<file path="src/rtl/vga_pkg.sv">
`default_nettype none
// ============================================================================
// Module   : vga_pkg
// Purpose  : Shared types, default 640x480@60 timing constants and helpers
//            for computing the total line and frame lengths.
// Contents : coord_t      - 11-bit pixel coordinate
//            *_DEF        - default porch / sync / active widths
//            calc_h_total - pixels per line including blanking
//            calc_v_total - lines per frame including blanking
// Revision : 1.0 - initial release
// ============================================================================
package vga_pkg;

    typedef logic [10:0] coord_t;

    // Largest total that still fits in coord_t.
    localparam int COORD_MAX = 2047;

    localparam int H_ACTIVE_DEF = 640;
    localparam int H_FP_DEF     = 16;
    localparam int H_SYNC_DEF   = 96;
    localparam int H_BP_DEF     = 48;

    localparam int V_ACTIVE_DEF = 480;
    localparam int V_FP_DEF     = 10;
    localparam int V_SYNC_DEF   = 2;
    localparam int V_BP_DEF     = 33;

    function automatic int calc_h_total(input int active, input int fp,
                                        input int sync, input int bp);
        return active + fp + sync + bp;
    endfunction

    function automatic int calc_v_total(input int active, input int fp,
                                        input int sync, input int bp);
        return active + fp + sync + bp;
    endfunction

endpackage : vga_pkg
`default_nettype wire

</file>
<file path="src/rtl/vga_pix_div.sv">
`default_nettype none
// ============================================================================
// Module   : vga_pix_div
// Purpose  : Divide-by-two pixel clock-enable. The enable is low out of
//            reset, goes high after the first rising edge, and then toggles,
//            so the first enabled edge is the second one after release.
// Ports    : clk      - system clock
//            rst_n    - asynchronous active-low reset
//            pix_tick - registered clock-enable, high every second clk
// Revision : 1.0 - initial release
// ============================================================================
module vga_pix_div (
    input  logic clk,
    input  logic rst_n,
    output logic pix_tick
);

    logic div_q;
    logic div_d;

    always_comb begin
        div_d = ~div_q;
    end

    always_ff @(posedge clk or negedge rst_n) begin
        if (!rst_n) begin
            div_q <= 1'b0;
        end else begin
            div_q <= div_d;
        end
    end

    assign pix_tick = div_q;

endmodule : vga_pix_div
`default_nettype wire

</file>
<file path="src/rtl/vga_timing.sv">
`default_nettype none
// ============================================================================
// Module   : vga_timing
// Purpose  : VGA raster timing generator. Walks a pixel/line counter pair
//            over the full total raster and produces registered coordinates,
//            video_on, sync strobes and line/frame start pulses.
// Ports    : clk         - system clock, all state changes on rising edge
//            rst_n       - asynchronous active-low reset
//            pix_tick    - pixel clock-enable (1 every clk, or every second
//                          clk when VGA_PIXDIV_EN is defined)
//            pix_x/pix_y - current column / row, unclamped
//            video_on    - inside the visible area
//            hsync/vsync - sync strobes, asserted level = SYNC_POL
//            line_start  - one-clk pulse when pix_x becomes 0
//            frame_start - one-clk pulse when pix_x and pix_y become 0
// Macro    : VGA_PIXDIV_EN - enables the divide-by-two pixel enable
// Revision : 1.0 - initial release
// ============================================================================
module vga_timing
    import vga_pkg::*;
#(
    parameter int   H_ACTIVE = H_ACTIVE_DEF,
    parameter int   H_FP     = H_FP_DEF,
    parameter int   H_SYNC   = H_SYNC_DEF,
    parameter int   H_BP     = H_BP_DEF,
    parameter int   V_ACTIVE = V_ACTIVE_DEF,
    parameter int   V_FP     = V_FP_DEF,
    parameter int   V_SYNC   = V_SYNC_DEF,
    parameter int   V_BP     = V_BP_DEF,
    parameter logic SYNC_POL = 1'b0
) (
    input  logic   clk,
    input  logic   rst_n,
    output logic   pix_tick,
    output coord_t pix_x,
    output coord_t pix_y,
    output logic   video_on,
    output logic   hsync,
    output logic   vsync,
    output logic   line_start,
    output logic   frame_start
);

    localparam int H_TOTAL = calc_h_total(H_ACTIVE, H_FP, H_SYNC, H_BP);
    localparam int V_TOTAL = calc_v_total(V_ACTIVE, V_FP, V_SYNC, V_BP);

    localparam coord_t H_LAST   = coord_t'(H_TOTAL - 1);
    localparam coord_t V_LAST   = coord_t'(V_TOTAL - 1);
    localparam coord_t H_VIS    = coord_t'(H_ACTIVE);
    localparam coord_t V_VIS    = coord_t'(V_ACTIVE);
    localparam coord_t HS_START = coord_t'(H_ACTIVE + H_FP);
    localparam coord_t HS_END   = coord_t'(H_ACTIVE + H_FP + H_SYNC);
    localparam coord_t VS_START = coord_t'(V_ACTIVE + V_FP);
    localparam coord_t VS_END   = coord_t'(V_ACTIVE + V_FP + V_SYNC);

    generate
        if (H_TOTAL > COORD_MAX || V_TOTAL > COORD_MAX) begin : g_bad_total
            $error("vga_timing: H_TOTAL/V_TOTAL exceed 2047");
        end
        if (H_ACTIVE <= 0 || H_FP <= 0 || H_SYNC <= 0 || H_BP <= 0 ||
            V_ACTIVE <= 0 || V_FP <= 0 || V_SYNC <= 0 || V_BP <= 0) begin : g_bad_width
            $error("vga_timing: timing widths must be non-zero");
        end
    endgenerate

    // ------------------------------------------------------------------
    // Pixel clock-enable source
    // ------------------------------------------------------------------
`ifdef VGA_PIXDIV_EN
    vga_pix_div u_pix_div (
        .clk      (clk),
        .rst_n    (rst_n),
        .pix_tick (pix_tick)
    );
`else
    assign pix_tick = 1'b1;
`endif

    // ------------------------------------------------------------------
    // Counters and registered outputs
    // ------------------------------------------------------------------
    coord_t h_cnt_q, h_cnt_d;
    coord_t v_cnt_q, v_cnt_d;
    coord_t pix_x_q, pix_x_d;
    coord_t pix_y_q, pix_y_d;
    logic   video_on_q, video_on_d;
    logic   hsync_q, hsync_d;
    logic   vsync_q, vsync_d;
    logic   line_start_q, line_start_d;
    logic   frame_start_q, frame_start_d;

    coord_t h_next;
    coord_t v_next;

    always_comb begin
        // Next raster position if this edge is a pixel edge.
        h_next = (h_cnt_q == H_LAST) ? '0 : h_cnt_q + coord_t'(1);
        v_next = v_cnt_q;
        if (h_cnt_q == H_LAST) begin
            v_next = (v_cnt_q == V_LAST) ? '0 : v_cnt_q + coord_t'(1);
        end

        h_cnt_d       = h_cnt_q;
        v_cnt_d       = v_cnt_q;
        pix_x_d       = pix_x_q;
        pix_y_d       = pix_y_q;
        video_on_d    = video_on_q;
        hsync_d       = hsync_q;
        vsync_d       = vsync_q;
        line_start_d  = 1'b0;
        frame_start_d = 1'b0;

        // Every output is decoded from the same next counter value and
        // registered in the same stage, so they never skew against each other.
        if (pix_tick) begin
            h_cnt_d       = h_next;
            v_cnt_d       = v_next;
            pix_x_d       = h_next;
            pix_y_d       = v_next;
            video_on_d    = (h_next < H_VIS) && (v_next < V_VIS);
            hsync_d       = (h_next >= HS_START && h_next < HS_END) ? SYNC_POL : ~SYNC_POL;
            vsync_d       = (v_next >= VS_START && v_next < VS_END) ? SYNC_POL : ~SYNC_POL;
            line_start_d  = (h_next == '0);
            frame_start_d = (h_next == '0) && (v_next == '0);
        end
    end

    // Counters park at the last position so the first pixel edge after
    // reset lands exactly on (0,0) and fires both start pulses.
    always_ff @(posedge clk or negedge rst_n) begin
        if (!rst_n) begin
            h_cnt_q       <= H_LAST;
            v_cnt_q       <= V_LAST;
            pix_x_q       <= '0;
            pix_y_q       <= '0;
            video_on_q    <= 1'b0;
            hsync_q       <= ~SYNC_POL;
            vsync_q       <= ~SYNC_POL;
            line_start_q  <= 1'b0;
            frame_start_q <= 1'b0;
        end else begin
            h_cnt_q       <= h_cnt_d;
            v_cnt_q       <= v_cnt_d;
            pix_x_q       <= pix_x_d;
            pix_y_q       <= pix_y_d;
            video_on_q    <= video_on_d;
            hsync_q       <= hsync_d;
            vsync_q       <= vsync_d;
            line_start_q  <= line_start_d;
            frame_start_q <= frame_start_d;
        end
    end

    assign pix_x       = pix_x_q;
    assign pix_y       = pix_y_q;
    assign video_on    = video_on_q;
    assign hsync       = hsync_q;
    assign vsync       = vsync_q;
    assign line_start  = line_start_q;
    assign frame_start = frame_start_q;

endmodule : vga_timing
`default_nettype wire

</file>
<file path="config.mk">
export PLATFORM = asap7
export DESIGN_NAME = vga_timing
export DESIGN_NICKNAME = d
export VERILOG_FILES = /design/src/rtl/vga_pkg.sv /design/src/rtl/vga_pix_div.sv /design/src/rtl/vga_timing.sv
export SDC_FILE = /design/constraint.sdc
export NUM_CORES = 1
export LEC_CHECK = 0
export BUFFER_PORTS_ARGS = -buffer_cell BUFx3_ASAP7_75t_R
export CAP_MARGIN = 25
export CORE_MARGIN = 2.5
export CORE_UTILIZATION = 52
export CORNER = TC
export DETAILED_ROUTE_END_ITERATION = 12
export PLACE_DENSITY_LB_ADDON = 0.12
export SLEW_MARGIN = 10
export SYNTH_ARGS = -nofsm -noshare
export SYNTH_HDL_FRONTEND = slang
export SYNTH_SLANG_ARGS = --single-unit
</file>
<file path="constraint.sdc">
# times in ps, capacitances in fF
create_clock -name clk -period 320 [get_ports clk]
set_input_delay 0 -clock clk [delete_from_list [all_inputs] [get_ports clk]]
set_output_delay 0 -clock clk [all_outputs]
set_load 3 [all_outputs]
</file>
==> impl_metrics.csv, run 1 <==
group,metric,value,unit
run_status,outcome,"finished, violations left",
run_status,violations,"negative setup slack",
worst_setup_path,crit_required,356,ps
yosys,yosysWarnings,1,
sta,report.final.slew_viol_count,0,
worst_setup_path,worstPathMaxFanout,5,
final_layout,drive_gt1_share,41.7,%
die,core,50.4,µm²
route,firstDrtPassIters,2,
final_layout,syn2layout_area_growth,31.9,%
sta,grt_setup_unrepaired,"yes",
placement,gp_congestion,0.568,
sta,max_slew_margin,41.5,%
final_layout,fill_cells,271,
worst_setup_path,worstPathArrival,372,ps
route,drt_iter0_drc,42,
cts,clockBufferDepth,2,
worst_setup_path,regToRegSetupSlack,-16,ps
yosys,syn_inst,182,
cts,cts_root_buffer,"BUFx2",
placement,hpwl,415,µm
yosys,synth_top_area_share,51.6,%
yosys,synth.avg_cell_area,0.149,µm²
sta,min_period,336,ps
pwr,p_per_area,4560,mW/mm²
cts,cts_tree,"done",
sta,setup_violations,3,
final_layout,antenna_cells,0,
sta,fin_crit_sh,105,%
yosys,synth_flop_cell,"DFFASRHQNx1",
pwr,leakage,0.0350,µW
worst_setup_path,crit_type,"reg2reg",
placement,place_ws,-17.4,ps
yosys,netlist_top_cells_area,"DFFASRHQNx1, XNOR2x2, INVx1",
worst_setup_path,cp-start-kind,"register",
cts,cts_made_buffers,5,
final_layout,final_cell_mix,"BUFx3, TIEHIx1, DFFASRHQNx1",
final_layout,fin_util,71.1,%
cts,cts_sinks,37,
final_layout,nets,278,
sta,timing.final.ws_setup,-16.3,ps
pwr,power.total,163,µW
sta,skew,5.19,ps
route,ant_nets,0,
yosys,async_flop_share,100,%
die,die_w,12.2,µm
yosys,ys_ff_latch,37,
route,dr_total_vias,1850,
die,num_rows,26,
global_route,grt-ovfl-total,0,
cts,insertion_delay,52,ps
die,dieArea,150,µm²
global_route,grt_pass1_wl,845,µm
pwr,peakVddDrop,0.00157,V
route,drc,0,
hold_path,hold_path_class,"in2async",
global_route,first_global_vias,1800,
sta,finalHoldViolations,0,
die,dieHeight,12.2,µm
placement,port_buffers,28,
global_route,grt.total_usage,4.33,%
worst_setup_path,endpoint_kind,"register",
yosys,yosys.area.top_type,"DFFASRHQNx1",
global_route,grt_max_degree,38,
final_layout,final_common_cell,"BUFx3",
route,avgViaCountPerCell,5.64,
yosys,synth_cell_types,29,
cts,h-tree-depth,2,
cts,clk_pin_slew,33,ps
route,drt_wl_total,525,µm
flow_run,drv_cap,0,
die,io_pins,30,
yosys,syn_area,27.2,µm²
sta,hold_ws,1.23,ps
sta,fmax,2970,MHz
route,wl_per_cell,1.60,µm
yosys,yosysSeqAreaShare,51.6,%
die,start_util,53.9,%
sta,worstMarginPinSlew,187,ps
where the power goes:
group / internal, µW / switching (µW)
combinational: 0.556 / 6.14
clock: 30.3 / 43.5
sequential: 82.9 / 0
flip-flops by register name, summed over array words and instances (netlist names):
name	count
frame_start	1
pix_y	11
video_on	1
hsync	1
h_cnt_q	8
line_start	1
pix_x	10
vsync	1
v_cnt_q	3
per-stage QoR:
step	instances	cell area [µm²]	TNS, ps
2_1_floorplan	219	28.8	-53.4
3_3_place_gp	311	33.9	-33.3
3_5_place_dp	311	33.9	-56.1
4_1_cts	328	35.7	-42.9
5_1_grt	328	35.8	-61.8
6_report	328	35.8	-33.3
kinds of logic (layout without fill, tap and decap cells):
logic type | after synthesis | after routing | synth area share (%)
AOI/OAI and AO/OA | 17 | 17 | 7.03
other | 1 | 38 | 0.161
and+or+nand+nor | 59 | 59 | 20.7
xor gates and xnor gates | 15 | 15 | 8.86
adders and majority gates | 1 | 1 | 0.483
buffers and inverters | 52 | 109 | 11.2
DFF | 37 | 37 | 51.6
area by class of cell:
cell class | instances | area, µm² | share of cell area (%)
clock buffers | 6 | 0.569 | 1.59
well taps | 52 | 1.52 | 4.23
repair buffers | 70 | 6.33 | 17.7
tie cells | 38 | 1.66 | 4.64
multi-input cells | 92 | 10.2 | 28.6
clock inverters | 1 | 0.0729 | 0.203
inverters | 32 | 1.41 | 3.95
flip-flops and latches | 37 | 14.0 | 39.1
cell usage after synthesis, types with 3 or more instances:
| cell | n |
|---|---|
| DFFASRHQNx1 | 37 |
| INVx1 | 32 |
| BUFx2 | 16 |
| NOR2x1 | 10 |
| XNOR2x2 | 10 |
| OR3x1 | 9 |
| NAND2x1 | 7 |
| OR2x2 | 7 |
| OR4x1 | 7 |
| OAI21x1 | 6 |
| AND3x1 | 5 |
| OR5x1 | 5 |
| XOR2x2 | 5 |
| AND2x2 | 4 |
| OA211x2 | 4 |
| AO21x1 | 3 |
layer usage:
layer	part of all wire (%)	GRT usage [%]	vias up	wire length, µm
M1	-	-	717	-
M2	32	7.91	1015	169
M3	54	9.54	98	286
M4	11	2.39	20	56
M5	2.1	1.09	0	11
M6	0	0	0	0
M7	0	0	-	0
timing repair:
item | 4_1_cts | 5_1_grt
pin swaps | 10 | 7
cloned | 0 | 0
endpoints found under the setup margin | 5 | 6
gates resized for setup | 7 | 4
hold endpoints to repair | 37 | 0
hold buffers | 2 | 0
setup buffers | 8 | 0
final timing paths:
path | startpoint | endpoint | cells past startpoint
min in group clk | h_cnt_q[0] | pix_x[0] | 1
max in group asynchronous | rst_n | hsync | 3
max | h_cnt_q[4] | frame_start | 6
min | rst_n | pix_y[6] | 3
max reg2reg | h_cnt_q[4] | frame_start | 6
min reg2reg | h_cnt_q[0] | pix_x[0] | 1
worst max-delay path, stage by stage (launching register included):
cell and delay, ps:
DFFASRHQNx1 66, OR5x1 54, OR4x1 47, OR5x1 67
AND3x2 31, NOR3x1 13, AND5x1 39
No activity file was read; power rests on OpenSTA's default activity.
==> inputs of run 2 (changes only) <==
- CORE_MARGIN: 2.5 -> 1
==> impl_metrics.csv, run 2 (synthesis results as in run 1) <==
group,metric,value,unit
final_layout,layoutNonFillerInstCount,321,
route,ant_nets,0,
final_layout,final_common_cell,"BUFx3",
placement,placed_cell_area,33.7,µm²
pwr,peakVddDrop,0.00160,V
cts,clk_pin_slew,34,ps
cts,insertion_delay,52,ps
placement,gp_congestion,0.532,
final_layout,final_cell_mix,"BUFx3, TIEHIx1, DFFASRHQNx1",
sta,skew,5.41,ps
pwr,p_int,114,µW
cts,clockBufferDepth,2,
sta,max_slew_margin,44.4,%
final_layout,largest_register_ffs,11,
route,drt_wl_total,471,µm
sta,report.final.slew_viol_count,0,
route,firstDrtPassIters,4,
die,io_pins,30,
route,drt_iter0_drc,11,
worst_setup_path,crit_required,355,ps
placement,place_ws,-20.8,ps
run_status,violations,"negative setup slack",
sta,timing.final.ws_setup,-24.4,ps
pwr,seq_power_share,51.0,%
worst_setup_path,cp-start-kind,"register",
placement,dp.cells,308,
cts,cts_tree,"done",
die,num_rows,26,
die,start_util,53.9,%
global_route,grt.total_usage,7.13,%
final_layout,nets,271,
pwr,clockPowerShare,44.9,%
route,dr_total_vias,1819,
hold_path,hold_path_class,"in2async",
pwr,p_sw_share,30.0,%
placement,port_buffers,28,
final_layout,syn2layout_area_growth,28.3,%
die,die_w,9.23,µm
worst_setup_path,worstPathArrival,379,ps
worst_setup_path,reg2reg_to,"frame_start",
die,core,50.4,µm²
final_layout,fin_area,34.9,µm²
route,wl_per_cell,1.47,µm
sta,min_period,344,ps
pwr,power_frac_comb,4.1,%
placement,hpwl,382,µm
global_route,grt_pass1_wl,775,µm
sta,fmax,2900,MHz
cts,h-tree-depth,2,
pwr,leakage,0.0327,µW
run_status,outcome,"finished, violations left",
worst_setup_path,endpoint_kind,"register",
sta,hold_ws,5.97,ps
sta,grt_setup_unrepaired,"yes",
final_layout,antenna_cells,0,
global_route,grt_max_degree,38,
die,dieArea,85.1,µm²
final_layout,fill_cells,259,
global_route,first_global_vias,1691,
sta,finalHoldViolations,0,
sta,fin_crit_sh,108,%
global_route,grt-ovfl-total,0,
flow_run,drv_cap,0,
sta,worstMarginPinSlew,178,ps
cts,cts_made_buffers,5,
worst_setup_path,r2r-start,"h_cnt_q[4]",
worst_setup_path,crit_type,"reg2reg",
final_layout,drive_gt1_share,38.7,%
cts,cts_root_buffer,"BUFx2",
route,drc,0,
worst_setup_path,rr_worst_depth,6,
die,dieHeight,9.23,µm
final_layout,fin_util,69.1,%
pwr,p_switching,48.8,µW
worst_setup_path,worstPathMaxFanout,5,
sta,setup_violations,3,
pwr,p_per_area,4670,mW/mm²
worst_setup_path,regToRegSetupSlack,-24,ps
route,avgViaCountPerCell,5.67,
cts,cts_sinks,37,
[run 2: through the flow]
step	total power, µW	TNS, ps
final	163	-57.0
after global routing	168	-80.9
after CTS	164	-54.3
after detailed placement	92.0	-41.0
after global placement	91.9	-20.5
after floorplan	89.1	-53.4
[run 2: power groups by stage]
stage	Clock, µW	Combinational [µW]	Sequential (µW)
detailed placement	0	6.14	85.9
global route	78.0	7.36	82.8
CTS	74.9	6.54	82.9
finish	73.0	6.71	82.9
floorplan	0	3.20	85.9
global placement	0	6.04	85.9
[run 2: critical path, cell delays in order (launching register included)]
cell and delay [ps]:
DFFASRHQNx1 67, OR5x1 54, OR4x1 50, OR5x1 69
AND3x2 32, NOR3x1 13, AND5x1 40
[run 2: layout make-up]
type | count | area (µm²) | area share (%)
Clock inverter | 1 | 0.0729 | 0.209
Timing Repair Buffer | 63 | 5.54 | 15.9
Tap cell | 52 | 1.52 | 4.35
Multi-Input combinational cell | 92 | 10.1 | 28.9
Sequential cell | 37 | 14.0 | 40.2
Tie cell | 38 | 1.66 | 4.77
Inverter | 32 | 1.40 | 4.02
Clock buffer | 6 | 0.569 | 1.63
[run 2: repair_timing]
action / in CTS / in global routing
setup buffers: 0 / 4
pin swaps: 2 / 7
gates resized for setup: 2 / 1
setup endpoints to repair: 5 / 5
hold endpoints to repair: 37 / 0
hold buffers: 2 / 0
[run 2: metal layers]
layer	global-route usage, %	vias to the layer above	wire length [µm]
M1	-	703	-
M2	14.0	997	163
M3	15.4	99	257
M4	2.95	20	38
M5	2.33	0	13
M6	0	0	0
M7	0	-	0
[run 2: worst max path at each step]
stage / cells after the start / slack (ps) / startpoint / to
2_1_floorplan: 7 / -31 / h_cnt_q[0] / frame_start
3_3_place_gp: 7 / -13 / h_cnt_q[3] / frame_start
3_5_place_dp: 7 / -21 / h_cnt_q[3] / frame_start
4_1_cts: 7 / -22 / h_cnt_q[3] / frame_start
5_1_grt: 6 / -31 / h_cnt_q[4] / frame_start
6_report: 6 / -24 / h_cnt_q[4] / frame_start
==> inputs of run 3 (changes only) <==
- CORE_UTILIZATION: 52 -> 63
- CTS_BUF_LIST: unset -> BUFx8_ASAP7_75t_R
- clock period: 320 -> 398 ps (I/O delays scaled with it)
==> impl_metrics.csv, run 3 (synthesis results as in run 1) <==
group,metric,value,unit
die,start_util,64.2,%
route,drc,0,
worst_setup_path,cp-start-kind,"register",
placement,gp_congestion,0.516,
hold_path,hold_path_class,"in2async",
global_route,grtUsagem4,2.96,%
die,dieArea,73.4,µm²
final_layout,final_common_cell,"TIEHIx1",
run_status,outcome,"complete, no violations",
placement,placed_cell_area,31.6,µm²
sta,min_period,357,ps
global_route,use_m2,15.0,%
pwr,p_switching,41.4,µW
die,num_rows,24,
placement,place_ws,40.3,ps
die,die_w,8.57,µm
sta,finalHoldViolations,0,
worst_setup_path,critPathTopFamily,"simple AND/OR/NAND/NOR gates",
sta,timing.final.ws_setup,41.1,ps
sta,report.final.slew_viol_count,0,
route,dr_total_vias,1665,
pwr,clockPowerShare,52.4,%
pwr,p_int,113,µW
final_layout,syn2layout_area_growth,21.3,%
global_route,grt.total_usage,7.87,%
final_layout,largest_register_ffs,11,
placement,hpwl,329,µm
global_route,grt_max_degree,26,
worst_setup_path,crit_type,"reg2reg",
worst_setup_path,worstPathArrival,385,ps
cts,cts_root_buffer,"BUFx8",
sta,skew,2.48,ps
global_route,grt_pass1_wl,742,µm
sta,worstMarginPinSlew,113,ps
worst_setup_path,worstPathMaxFanout,8,
route,ant_nets,0,
flow_run,drv_cap,0,
sta,setup_violations,0,
placement,port_buffers,28,
worst_setup_path,worst_path_most_repeated_cell,"OR4x1",
route,drt_wl_total,438,µm
cts,cts_sinks,37,
pwr,peakVddDrop,0.00142,V
worst_setup_path,r2r-start,"h_cnt_q[2]",
die,io_pins,30,
pwr,leakage,0.0278,µW
final_layout,nets,247,
sta,grt_setup_unrepaired,"no",
pwr,seq_power_share,43.8,%
final_layout,antenna_cells,0,
final_layout,drive_gt1_share,32.1,%
worst_setup_path,endpoint_kind,"register",
sta,fmax,2800,MHz
die,dieHeight,8.57,µm
sta,fin_setup_tns,0,ps
worst_setup_path,regToRegSetupSlack,41,ps
final_layout,fin_area,32.9,µm²
worst_setup_path,max_stage_delay,69,ps
worst_setup_path,slowest_stage,"DFFASRHQNx1",
cts,cts_made_buffers,5,
pwr,power_frac_comb,3.8,%
global_route,grtUsagem3,16.9,%
die,core,42.3,µm²
final_layout,final_cell_mix,"TIEHIx1, DFFASRHQNx1, BUFx3",
worst_setup_path,crit_required,427,ps
cts,h-tree-depth,2,
sta,fin_crit_sh,89.7,%
cts,cts_tree,"done",
route,firstDrtPassIters,2,
route,avgViaCountPerCell,5.66,
worst_setup_path,crit_chain,"OR5x1 > OR4x1 > BUFx3 > OR4x1 > XNOR2x2 > OA211x2 > AND5x1",
pwr,p_per_area,4670,mW/mm²
final_layout,fin_util,77.8,%
worst_setup_path,crit_buf_inv,1,
worst_setup_path,critical_path.startpoint,"h_cnt_q[2]",
final_layout,fill_cells,212,
pwr,p_sw_share,26.9,%
cts,clk_pin_slew,15,ps
cts,clockBufferDepth,2,
global_route,grt-busiest-layer,"M3",
cts,insertion_delay,47,ps
sta,max_slew_margin,64.7,%
cts,postCtsSetupRepairBufs,0,
route,wl_per_cell,1.49,µm
sta,hold_ws,5.91,ps
route,drt_iter0_drc,19,
global_route,grt-ovfl-total,0,
global_route,first_global_vias,1653,
[run 3: worst min-delay path: stages]
cell and delay (ps):
BUFx2 13, BUFx2 16, BUFx2 16, BUFx3 30
[run 3: layout make-up]
type                            instances  area, µm²  share of cell area (%)
Sequential cell                        37       14.0                    42.6
Timing Repair Buffer                   39       3.35                    10.2
Clock inverter                          3      0.160                   0.487
Tie cell                               38       1.66                    5.05
Inverter                               32       1.40                    4.25
Tap cell                               48       1.40                    4.25
Multi-Input combinational cell         92       10.1                    30.5
Clock buffer                            5      0.875                    2.66
[run 3: repair_timing]
action                                 4_1_cts  5_1_grt
endpoints found under the hold margin       37        0
resized for setup                            0        0
hold buffers                                 4        0
[run 3: final timing paths]
check	endpoint	cells after the start
max	frame_start	7
min	v_cnt_q[9]	4
max reg2reg	frame_start	7
min reg2reg	h_cnt_q[0]	1
max in group asynchronous	pix_x[6]	5
min in group clk	h_cnt_q[0]	1
[run 3: per-stage QoR]
stage,total power (µW),cells
after floorplan,71.7,219
after global placement,73.9,282
after detailed placement,74.0,282
after CTS,154,294
after global routing,158,294
final,154,294
[run 3: power groups by stage]
stage	Sequential (µW)	Combinational, µW	Clock [µW]
finish	67.5	5.86	80.6
floorplan	69.1	2.58	0
global route	67.4	6.45	83.7
global placement	69.1	4.87	0
detailed placement	69.1	4.91	0
CTS	67.5	5.70	81.3
[run 3: per-layer routing]
layer / wire length [µm] / vias up
M2: 145 / 896
M5: 19 / 0
M3: 237 / 88
M1: - / 656
M6: 0 / 0
M7: 0 / -
M4: 36 / 25
